--- src/rtl/seg7_readback.sv ---
// seg7_readback: loopback checker for the two-digit seven-segment display.
// Samples the tens/units segment buses and waits for a run of identical
// samples. It then decodes the pair back to a binary value 0..99 and
// reports patterns that no digit can produce.
// Optional build macro: SEG7_ACTIVE_LOW_EN (common-anode panel, 0 = lit).
module seg7_readback #(
  parameter int STABLE_CYCLES = 4,
  parameter int CNT_W         = 8
) (
  input  logic       clk,
  input  logic       rst,
  input  logic [6:0] first7S,
  input  logic [6:0] second7S,
  output logic [6:0] data_out,
  output logic       data_valid,
  output logic       locked,
  output logic       blank,
  output logic       seg_err
);

  localparam logic [2:0] ST_SETTLE = 3'd0;
  localparam logic [2:0] ST_DECODE = 3'd1;
  localparam logic [2:0] ST_LOCKED = 3'd2;
  localparam logic [2:0] ST_BLANK  = 3'd3;
  localparam logic [2:0] ST_BAD    = 3'd4;

  localparam logic [CNT_W-1:0] CNT_LAST = CNT_W'(STABLE_CYCLES - 1);
  localparam logic [CNT_W-1:0] CNT_ONE  = CNT_W'(1);

`ifdef SEG7_ACTIVE_LOW_EN
  // Raw pins are active-low, so the dark reset sample is all ones. Decoding
  // works on the inverted value.
  localparam logic [13:0] SAMPLE_RST = 14'h3FFF;
  localparam logic [13:0] INV_MASK   = 14'h3FFF;
`else
  localparam logic [13:0] SAMPLE_RST = 14'h0000;
  localparam logic [13:0] INV_MASK   = 14'h0000;
`endif

  // Map one digit pattern to {legal, digit}. Only exact table matches are legal.
  function automatic logic [4:0] seg_decode(input logic [6:0] seg);
    logic [4:0] res;
    case (seg)
      7'h3F:   res = 5'b1_0000;
      7'h06:   res = 5'b1_0001;
      7'h5B:   res = 5'b1_0010;
      7'h4F:   res = 5'b1_0011;
      7'h66:   res = 5'b1_0100;
      7'h6D:   res = 5'b1_0101;
      7'h7D:   res = 5'b1_0110;
      7'h07:   res = 5'b1_0111;
      7'h7F:   res = 5'b1_1000;
      7'h6F:   res = 5'b1_1001;
      default: res = 5'b0_0000;
    endcase
    return res;
  endfunction

  logic [13:0]      r_sample_q;
  logic [CNT_W-1:0] r_cnt;
  logic [2:0]       r_state;
  logic [6:0]       r_data_out;
  logic             r_data_valid;
  logic             r_locked;
  logic             r_blank;
  logic             r_seg_err;

  logic [13:0] w_sample_in;
  logic        w_changed;
  logic [13:0] w_pair;
  logic [6:0]  w_tens_seg;
  logic [6:0]  w_units_seg;
  logic [4:0]  w_tens_dec;
  logic [4:0]  w_units_dec;
  logic        w_tens_dark;
  logic        w_units_dark;
  logic        w_both_dark;
  logic        w_pair_good;
  logic [6:0]  w_tens7;
  logic [6:0]  w_value;

  assign w_sample_in = {first7S, second7S};
  assign w_changed   = (w_sample_in != r_sample_q);

  // Decode the held sample. It is the stable pair whenever the FSM is in DECODE.
  always_comb begin
    w_pair       = r_sample_q ^ INV_MASK;
    w_tens_seg   = w_pair[13:7];
    w_units_seg  = w_pair[6:0];
    w_tens_dec   = seg_decode(w_tens_seg);
    w_units_dec  = seg_decode(w_units_seg);
    w_tens_dark  = (w_tens_seg == 7'h00);
    w_units_dark = (w_units_seg == 7'h00);
    w_both_dark  = w_tens_dark & w_units_dark;
    // A dark tens digit is leading-zero blanking and decodes as 0.
    w_pair_good  = (w_tens_dark | w_tens_dec[4]) & w_units_dec[4];
    w_tens7      = {3'b000, w_tens_dec[3:0]};
    // tens*10 = tens*8 + tens*2; the largest result is 99, so it fits in 7 bits.
    w_value      = (w_tens7 << 3) + (w_tens7 << 1) + {3'b000, w_units_dec[3:0]};
  end

  // Sample register, stability counter, FSM and registered status outputs.
  always_ff @(posedge clk) begin
    if (rst) begin
      r_sample_q   <= SAMPLE_RST;
      r_cnt        <= '0;
      r_state      <= ST_SETTLE;
      r_data_out   <= 7'd0;
      r_data_valid <= 1'b0;
      r_locked     <= 1'b0;
      r_blank      <= 1'b0;
      r_seg_err    <= 1'b0;
    end else begin
      r_sample_q   <= w_sample_in;
      r_data_valid <= 1'b0;
      if (w_changed) begin
        // Any change restarts settling, including a change that lands in DECODE.
        r_cnt    <= '0;
        r_state  <= ST_SETTLE;
        r_locked <= 1'b0;
        r_blank  <= 1'b0;
      end else begin
        case (r_state)
          ST_SETTLE: begin
            if (r_cnt == CNT_LAST) begin
              r_state <= ST_DECODE;
            end else begin
              r_cnt <= r_cnt + CNT_ONE;
              if (r_cnt == (CNT_LAST - CNT_ONE)) begin
                r_state <= ST_DECODE;
              end
            end
          end
          ST_DECODE: begin
            if (w_both_dark) begin
              r_blank <= 1'b1;
              r_state <= ST_BLANK;
            end else if (w_pair_good) begin
              r_data_out   <= w_value;
              r_data_valid <= 1'b1;
              r_locked     <= 1'b1;
              r_state      <= ST_LOCKED;
            end else begin
              r_seg_err <= 1'b1;
              r_state   <= ST_BAD;
            end
          end
          ST_LOCKED: r_state <= ST_LOCKED;
          ST_BLANK:  r_state <= ST_BLANK;
          ST_BAD:    r_state <= ST_BAD;
          default:   r_state <= ST_SETTLE;
        endcase
      end
    end
  end

  assign data_out   = r_data_out;
  assign data_valid = r_data_valid;
  assign locked     = r_locked;
  assign blank      = r_blank;
  assign seg_err    = r_seg_err;

endmodule

--- config.mk ---
export PLATFORM = asap7
export DESIGN_NAME = seg7_readback
export DESIGN_NICKNAME = d
export VERILOG_FILES = /design/src/rtl/seg7_readback.sv
export SDC_FILE = /design/constraint.sdc
export NUM_CORES = 1
export LEC_CHECK = 0
export ABC_AREA = 1
export BUFFER_PORTS_ARGS = -buffer_cell BUFx2_ASAP7_75t_R
export CAP_MARGIN = 25
export CORE_UTILIZATION = 45
export CORNER = BC
export CTS_CLUSTER_DIAMETER = 5
export DETAILED_ROUTE_END_ITERATION = 10
export GPL_TIMING_DRIVEN = 0
export HOLD_SLACK_MARGIN = 10.0
export MAX_ROUTING_LAYER = M5
export REMOVE_ABC_BUFFERS = 1
export SYNTH_ARGS = -nofsm -noshare
export SYNTH_HDL_FRONTEND = slang
export SYNTH_SLANG_ARGS = --single-unit
--- constraint.sdc ---
# times in ps, capacitances in fF
create_clock -name clk -period 350 [get_ports clk]
set_input_delay 35 -clock clk [delete_from_list [all_inputs] [get_ports clk]]
set_output_delay 35 -clock clk [all_outputs]
set_load 0.5 [all_outputs]
==> out/results.txt, run 1 <==
The flow ran to the end, and the final reports show no timing, DRC or antenna violations. Element type at the critical path end: a register. The detailed-router iteration count before antenna repair came out at 2. The number of I/O port buffers is 26. Biggest fanout along the worst timing path: 8. Clock latency on the worst-skew pair, taken at its later pin, is 40 ps.

The post-CTS clock slew at the launch and capture registers of the worst setup and hold paths works out to 27 ps. For the net count reported at finish, the log shows 407. The tools report the worst min-delay path startpoint as first7S[3]. The final clock skew is 3.283 ps, and the power per cell area is 7803 nW/um^2. The main flop type after synthesis is DFFHQNx1_ASAP7_75t_R. The minimum clock period was 301.3 ps. The run gives 51.06% as the utilization of the core after routing.

After clock tree synthesis, the setup repair step added 0 buffers. The post-synthesis register bit count works out to 36. The floorplan has 35 rows. Fill cells in the final layout number 519.

For the highest ir drop seen on vdd, the log shows 3226 uV. The tools report the launching element of the worst setup path as r_sample_q[13]. The fraction of M4 tracks used by global routing is 1.932%. The count of nets left with antenna violations once routing finished came out at 0. The run gives 533 um as the estimated wirelength of the detail-placed design. Registers take 10.50 sq um.

The M3 demand-to-capacity share in global routing was 12.90%. Kind of path behind the tightest hold check: input port to register. The DRC violation total after the first TritonRoute iteration was 61; the post-route DRC violation count was 0. Counting along the longest clock path gives a buffer depth of 2. The worst path uses 86.09% of the clock period. For the overall routing resource usage, the log shows 8.128%. The startpoint identified for the worst register-to-register timing path is r_sample_q[13]. After synthesis, the netlist uses 34 different library cells. The first global-routing pass estimated 1.110 mm of wire.

The via count is 2549, and the vertical die dimension is 11.57 um. The finished layout holds 460 standard cells, fillers aside. The number of global-route vias before repair was 2544; the M2 capacity usage during global routing was 14.10%. In the post-route analysis, the smallest setup slack over all paths is 48.69 ps. STA classifies the critical path startpoint as a register. Once the floorplan was initialized, standard cells occupied 45.88% of the core. Prior to clock tree synthesis, the placed netlist has a worst setup slack of 48.02 ps. For the pin with the worst max-slew slack, the measured transition is 80.78 ps. Dividing the detail-routed wire length by the instance count gives 1.376 um. Max-cap violations in this run came to 0. Setup repair after global routing left no endpoint under its margin. The final instance area came out at 45.85 sq um. The synthesized area per cell is 0.1161 sq um. Data on the critical path is required at its endpoint by 377 ps.

The mapped netlist covers 41.20 sq um. TritonCTS created 5 clock buffers. The post-synthesis to final-layout area growth was 11.29%. The multi-input combinational cells in the finished layout cover a total of 26.49 sq um.

For the post-synthesis instance total, the log shows 355. The setup-violating endpoint count in the final report came out at 0. Summed over all cells, the static leakage comes to 28.73 nW. Headroom to the max-slew limit came out at 74.76%. Across all register-to-register paths, the minimum setup slack is 49 ps. By startpoint and endpoint, the worst setup path is classified as register to register. The total negative slack is 0 ps. For this block, the routed nets add up to 633 um of wire. CTS placed an instance of BUFx2_ASAP7_75t_R at the clock tree root. CTS saw 36 sinks. Proportion of synthesized flip-flops having asynchronous set or reset: 0%. The number of warnings issued by yosys came out at 1. STA puts the critical path data arrival time at 328 ps. Entering global routing, the biggest net connects 17 pins.

For the leftover overflow at the end of global routing, the log shows 0. Summing all placed instances gives a cell area of 43.87 sq um. The final estimated routing congestion in global placement is 0.5540, and the number of pins exceeding their max-slew limit in the final report is 0. The highest achievable clock rate is 3319 MHz. TritonCTS built the clock tree. The tools report the total count of hold-check failures in the final report as 0. The antenna cell count was 0. The tools report the number of H-tree levels as 2. The number of I/O pins is 27. In this run, placement finished with an instance count of 440. The floorplan die area came out at 133.8 sq um. M2 is the most crowded layer. The core area was 89.81 sq um.

Dividing the detail-routed via count by the number of cells gives 5.541. The post-route netlist has 30.26% of its cells at a drive strength greater than 1. Measured along the x axis, the die boundary spans 11.57 um.

The run gives 25.48% as the part of the Yosys area used for sequential elements.
==> power breakdown <==
part / switching, mW / total, mW / internal [mW] / leakage [nW]
sequential: 0.00928 / 0.165 / 0.156 / 5.86
combinational: 0.0297 / 0.0559 / 0.0262 / 21.9
clock: 0.0584 / 0.137 / 0.0782 / 0.951
total: 0.0974 / 0.358 / 0.260 / 28.7
==> layer usage <==
metal / vias up / wire (um)
M1: 1159 / -
M2: 1319 / 283
M3: 60 / 311
M4: 11 / 29
M5: 0 / 8
M6: 0 / 0
M7: - / 0
==> state kept, by name (all words and copies together) (netlist names) <==
register,flops
data_out,7
seg_err,1
r_state,3
data_valid,1
r_cnt,8
locked,1
blank,1
r_sample_q,14
==> layout make-up <==
class                           instances  share of cell area [%]
Multi-Input combinational cell        245                   57.77
Sequential cell                        36                   22.89
Inverter                               63                   6.423
Timing Repair Buffer                   38                   6.041
Tap cell                               70                   4.452
Clock buffer                            7                   2.258
Clock inverter                          1                  0.1590
==> through the flow <==
stage	hold slack, ps	power [mW]
2_1_floorplan	29.73	0.2133
3_3_place_gp	37.15	0.2246
3_5_place_dp	37.23	0.2249
4_1_cts	11.38	0.3607
5_1_grt	11.05	0.3684
6_report	11.76	0.3578
==> cell families (layout without fill, tap and decap cells) <==
logic type                 Yosys count  count (layout)  synth area share, %
AOI/OAI and AO/OA                   47              47                12.85
xor gates and xnor gates            15              15                5.839
adders and majority gates            2               2               0.9908
buffers and inverters               74             109                10.23
DFF                                 36              36                25.48
and+or+nand+nor                    181             181                44.62
==> path summary, 6_finish.rpt <==
kind | endpoint | cells past startpoint
worst max register to register | data_out[5] | 13
worst min register to register | seg_err | 1
worst min-delay path | r_sample_q[10] | 3
worst max-delay path | data_out[5] | 13
==> synthesized netlist by cell type, types with 3 or more instances <==
| cell | number | share of area (%) |
|---|---|---|
| AO21x1_ASAP7_75t_R | 11 | 2.3 |
| INVx1_ASAP7_75t_R | 52 | 5.5 |
| AND4x1_ASAP7_75t_R | 4 | 0.99 |
| BUFx6f_ASAP7_75t_R | 5 | 1.8 |
| NOR3x1_ASAP7_75t_R | 6 | 2.3 |
| BUFx2_ASAP7_75t_R | 3 | 0.53 |
| NOR2x2_ASAP7_75t_R | 8 | 2.8 |
| NAND3x1_ASAP7_75t_R | 11 | 4.3 |
| AND3x1_ASAP7_75t_R | 12 | 2.5 |
| OAI21x1_ASAP7_75t_R | 12 | 3.4 |
| AOI21x1_ASAP7_75t_R | 14 | 4.0 |
| NAND2x1_ASAP7_75t_R | 46 | 9.8 |
| OA21x2_ASAP7_75t_R | 3 | 0.74 |
| OR4x1_ASAP7_75t_R | 5 | 1.2 |
| INVx2_ASAP7_75t_R | 9 | 1.3 |
| DFFHQNx1_ASAP7_75t_R | 36 | 25 |
| NOR2x1_ASAP7_75t_R | 54 | 11 |
| XOR2x2_ASAP7_75t_R | 9 | 3.5 |
| XNOR2x2_ASAP7_75t_R | 6 | 2.3 |
| AND2x2_ASAP7_75t_R | 23 | 4.9 |
| NAND2x2_ASAP7_75t_R | 5 | 1.8 |
==> cells in the final DEF (no fill, tap or decap), types with 2 or more instances in the layout <==
master | Yosys | routed
NAND2x1_ASAP7_75t_R | 46 | 46
OA211x2_ASAP7_75t_R | 2 | 2
BUFx2_ASAP7_75t_R | 3 | 43
AOI22x1_ASAP7_75t_R | 2 | 2
INVx2_ASAP7_75t_R | 9 | 9
OAI22x1_ASAP7_75t_R | 2 | 2
NAND3x1_ASAP7_75t_R | 11 | 11
INVx1_ASAP7_75t_R | 52 | 52
AO21x1_ASAP7_75t_R | 11 | 11
NAND2x2_ASAP7_75t_R | 5 | 5
NOR2x1_ASAP7_75t_R | 54 | 54
OA21x2_ASAP7_75t_R | 3 | 3
NOR3x1_ASAP7_75t_R | 6 | 6
OR4x1_ASAP7_75t_R | 5 | 5
XNOR2x2_ASAP7_75t_R | 6 | 6
FAx1_ASAP7_75t_R | 2 | 2
AND2x2_ASAP7_75t_R | 23 | 23
XOR2x2_ASAP7_75t_R | 9 | 9
DFFHQNx1_ASAP7_75t_R | 36 | 36
AND4x1_ASAP7_75t_R | 4 | 4
OR2x2_ASAP7_75t_R | 2 | 2
AND3x1_ASAP7_75t_R | 12 | 12
AOI21x1_ASAP7_75t_R | 14 | 14
NOR2x2_ASAP7_75t_R | 8 | 8
OAI21x1_ASAP7_75t_R | 12 | 12
INVx3_ASAP7_75t_R | 2 | 3
OR3x1_ASAP7_75t_R | 2 | 2
==> worst max-delay path: stages, from the launching register on <==
cell                  delay, ps
DFFHQNx1_ASAP7_75t_R         74
INVx3_ASAP7_75t_R            15
NAND2x1_ASAP7_75t_R          16
NOR2x1_ASAP7_75t_R           17
NAND2x1_ASAP7_75t_R          16
NAND2x1_ASAP7_75t_R          11
NOR2x2_ASAP7_75t_R           13
FAx1_ASAP7_75t_R             30
INVx1_ASAP7_75t_R            12
OR2x2_ASAP7_75t_R            20
FAx1_ASAP7_75t_R             21
XNOR2x2_ASAP7_75t_R          26
NAND2x1_ASAP7_75t_R           7
AOI21x1_ASAP7_75t_R           9
==> timing repair <==
| item | in CTS | in global routing |
|---|---|---|
| gates resized for setup | 0 | 0 |
| endpoints found under the hold margin | 12 | 0 |
| hold buffers | 12 | 0 |
(Power assumes the default switching activity.)
==> run 2: changes to the inputs <==
==> constraint.sdc (replaced) <==
# times in ps, capacitances in fF
create_clock -name clk -period 350 [get_ports clk]
set_input_delay 17.5 -clock clk [delete_from_list [all_inputs] [get_ports clk]]
set_output_delay 17.5 -clock clk [all_outputs]
set_load 0.5 [all_outputs]
==> run 2 against run 1 <==
Effect of this change: final area rose by 3.5%; via count rose by 3.6%; worst hold slack improved by 0.53 ps; count of clock-buffer cells in the layout did not move; clock power barely moved; combinational power rose by 9.5%; global-route usage rose by 0.22 points; critical path type unchanged; clock skew fell by 0.10 ps.
==> out/results.txt, run 2 (synthesis gave the netlist of run 1 again) <==
The run finished with clean final reports. The logs give 2641 (+3.6%) for the via count and 17 (unchanged) for the largest net degree at the start of global routing. The startpoint identified for the worst hold timing path is second7S[4].

Post-detailed-route wirelength per cell: 1.338 um (-2.8%). The run gives 645 um (+1.9%) as the total wirelength of the detailed-routed design. The worst hold path belongs to the class input port to register. The library cells used most frequently in the layout, excluding fill and tap cells, are 65 x BUFx2_ASAP7_75t_R, 54 x NOR2x1_ASAP7_75t_R, 52 x INVx1_ASAP7_75t_R.

The number of cell instances on the worst register-to-register path is 13 (unchanged), and the count of fill cells added during filler insertion is 518 (-0.19%). Arrival time reported for the critical path endpoint: 329 ps (about the same). r_sample_q holds more flip-flops than any other register.

The number of flip-flops in the largest register came out at 14 (unchanged). The worst setup path is of the register to register kind. Vertical die dimension: 11.57 um (unchanged). Insertion delay of the later-clocked pin in the worst-skew pair: 40 ps (about the same). TritonCTS built the clock tree.

In this run the worst setup path begins at r_sample_q[13]. For the post-route DRC violation count, the log shows 0 (unchanged). The logs give 288 um (+1.8%) for the M2 layer wirelength in the final routing and 0 (unchanged) for the number of pins exceeding their max-slew limit in the final report. The signal on the critical path passes through INVx3, NAND2x1, NOR2x1, NAND2x1, NAND2x1, NOR2x2, FAx1, INVx1, OR2x2, FAx1, XNOR2x2, NAND2x1, AOI21x1. The number of I/O port buffers works out to 26 (unchanged).

The endpoint identified for the worst register-to-register timing path is data_out[5]. The biggest fanout along the worst timing path is 8 (unchanged), and the chip width is 11.57 um (unchanged). Share of the cycle needed by the critical path after routing: 86.27% (+0.18 points). The tools report the number of buffers added for setup after CTS as 0 (unchanged). The highest achievable clock rate came out at 3312 MHz (-0.21%). The floorplan die area is 133.8 sq um (unchanged). The slew at the pin closest to its max-slew limit is 82.39 ps (+1.614 ps). CTS placed an instance of BUFx2_ASAP7_75t_R at the clock tree root. The tools report the number of nets still failing antenna checks after routing as 0 (unchanged).

The number of instances on the worst hold path came out at 4 (+1). For the final estimated routing congestion in global placement, the log shows 0.5540 (unchanged). The tools report the worst slew slack as a fraction of its limit as 74.25% (-0.50 points). The post-CTS clock slew at the launch and capture registers of the worst setup and hold paths is 28 ps (about the same).

Most common cell after layout, fill and taps aside: BUFx2_ASAP7_75t_R. The vias per cell is 5.479 (-1.1%). The startpoint identified for the worst register-to-register timing path is r_sample_q[13]. The post-synthesis to final-layout area growth came out at 15.18%.

The tools report the least setup slack across all paths after layout as 48.06 ps (-0.6293 ps). The worst hold path terminates at r_sample_q[4]. For the final instance area, the log shows 47.46 sq um (+3.5%). The power per cell area is 7658 nW/um^2 (-1.9%). The setup slack of the worst register-to-register path was 48 ps (about the same); the longest individual stage delay on the worst path was 74 ps (about the same). For the data required time of the critical path, the log shows 377 ps (about the same). The utilization of the core after routing is 52.84% (+1.8 points), and the placement row count is 35 (unchanged). The number of I/O pins is 27 (unchanged).

Setup repair after global routing left no endpoint under its margin. The tools report the total CTS buffers as 5 (unchanged). The worst setup path is launched from a register. The tools report the wire length of the first global-routing pass as 1.142 mm (+2.9%). The minimum clock period works out to 301.9 ps (+0.6293 ps). Starting density of the core: 45.88% (unchanged). The number of standard cells in the layout, taps in and fillers out came out at 482 (+4.8%). The cell that appears most often on the critical path is NAND2x1_ASAP7_75t_R. The total buffers and inverters traversed by the critical path was 2 (unchanged). The logs give 0 (unchanged) for the leftover overflow at the end of global routing and 43.87 sq um (unchanged) for the instance area at placement. Worst slack at placement: 48.02 ps (unchanged). The antenna cell count was 0 (unchanged). The highest-delay cell along the critical path is DFFHQNx1_ASAP7_75t_R. The routed wire length on M3 was 316 um (+1.6%); the M4 layer wire length in the routed design was 28 um (-3.4%). STA classifies the critical path endpoint as a register.

The logs give 89.81 sq um (unchanged) for the core area and 36 (unchanged) for the total clock sinks. For the setup-violating endpoint count in the final report, the log shows 0 (unchanged). The number of global-route vias before repair is 2659 (+4.5%), and the detailed-router iteration count before antenna repair is 4 (+2). The total negative slack is 0 ps (unchanged). The number of instances in the placed design is 440 (unchanged), and the standby leakage power is 29.69 nW (+3.4%).

Among cell families on the critical path, the largest total delay comes from simple AND/OR/NAND/NOR gates. The number of H-tree levels is 2 (unchanged). The highest ir drop seen on vdd was 3247 uV (+0.66%). The max-cap violation count is 0 (unchanged), and the worst-case clock buffer depth is 2 (unchanged). The tools report the total count of hold-check failures in the final report as 0 (unchanged). For the total power after layout, the log shows 0.3634 mW (+1.6%).

Overall routing resource usage: 8.345% (+0.22 points). Share of layout cells above drive strength 1: 33.98% (+3.7 points). For the DRC violation total after the first TritonRoute iteration, the log shows 72 (+18%).

Worst hold slack across all endpoints: 12.29 ps (+0.5292 ps). The estimated wirelength of the detail-placed design is 533 um (unchanged). The logs give 3.182 ps (-0.1011 ps) for the final clock skew and 429 (+5.4%) for the net count reported at finish.
[run 2: cell count changes in the layout (fill, tap and decap cells not counted)]
cell and change:
BUFx2_ASAP7_75t_R +22
[run 2: cell type report]
cell class                      count  area [sq um]  area share, %
Clock buffer                        7         1.035          2.181
Tap cell                           70         2.041          4.301
Multi-Input combinational cell    245         26.49          55.82
Clock inverter                      1       0.07290         0.1536
Sequential cell                    36         10.50          22.12
Timing Repair Buffer               60         4.374          9.217
Inverter                           63         2.945          6.206
[run 2: how the worst max path moves through the flow]
stage,end,slack [ps],cells after the start
2_1_floorplan,data_out[5],65,13
3_3_place_gp,data_out[5],50,13
3_5_place_dp,data_out[5],48,13
4_1_cts,data_out[5],47,13
5_1_grt,data_out[5],34,13
6_report,data_out[5],48,13
[run 2: layer usage]
layer | track usage [%] | up-vias | share of wire, %
M5 | 1.355 | 0 | 1.9
M2 | 14.45 | 1365 | 45
M3 | 13.26 | 58 | 49
M1 | - | 1203 | -
M6 | - | 0 | 0
M4 | 1.932 | 15 | 4.3
M7 | - | - | 0
[run 2: worst min-delay path, cell delays in order]
cell	delay, ps
BUFx2_ASAP7_75t_R	10
BUFx2_ASAP7_75t_R	13
BUFx2_ASAP7_75t_R	12
AND2x2_ASAP7_75t_R	12
[run 2: power breakdown]
part           switching, mW  internal (mW)  total, mW  leakage (nW)
clock network         0.0586         0.0783      0.137         0.951
logic                 0.0310         0.0302     0.0612          22.9
registers            0.00931          0.156      0.165          5.86
[run 2: repair_timing]
item / in CTS / in global routing
hold endpoints to repair: 21 / 0
gates resized for setup: 0 / 0
hold buffers: 34 / 0
setup endpoints to repair: 0 / 0
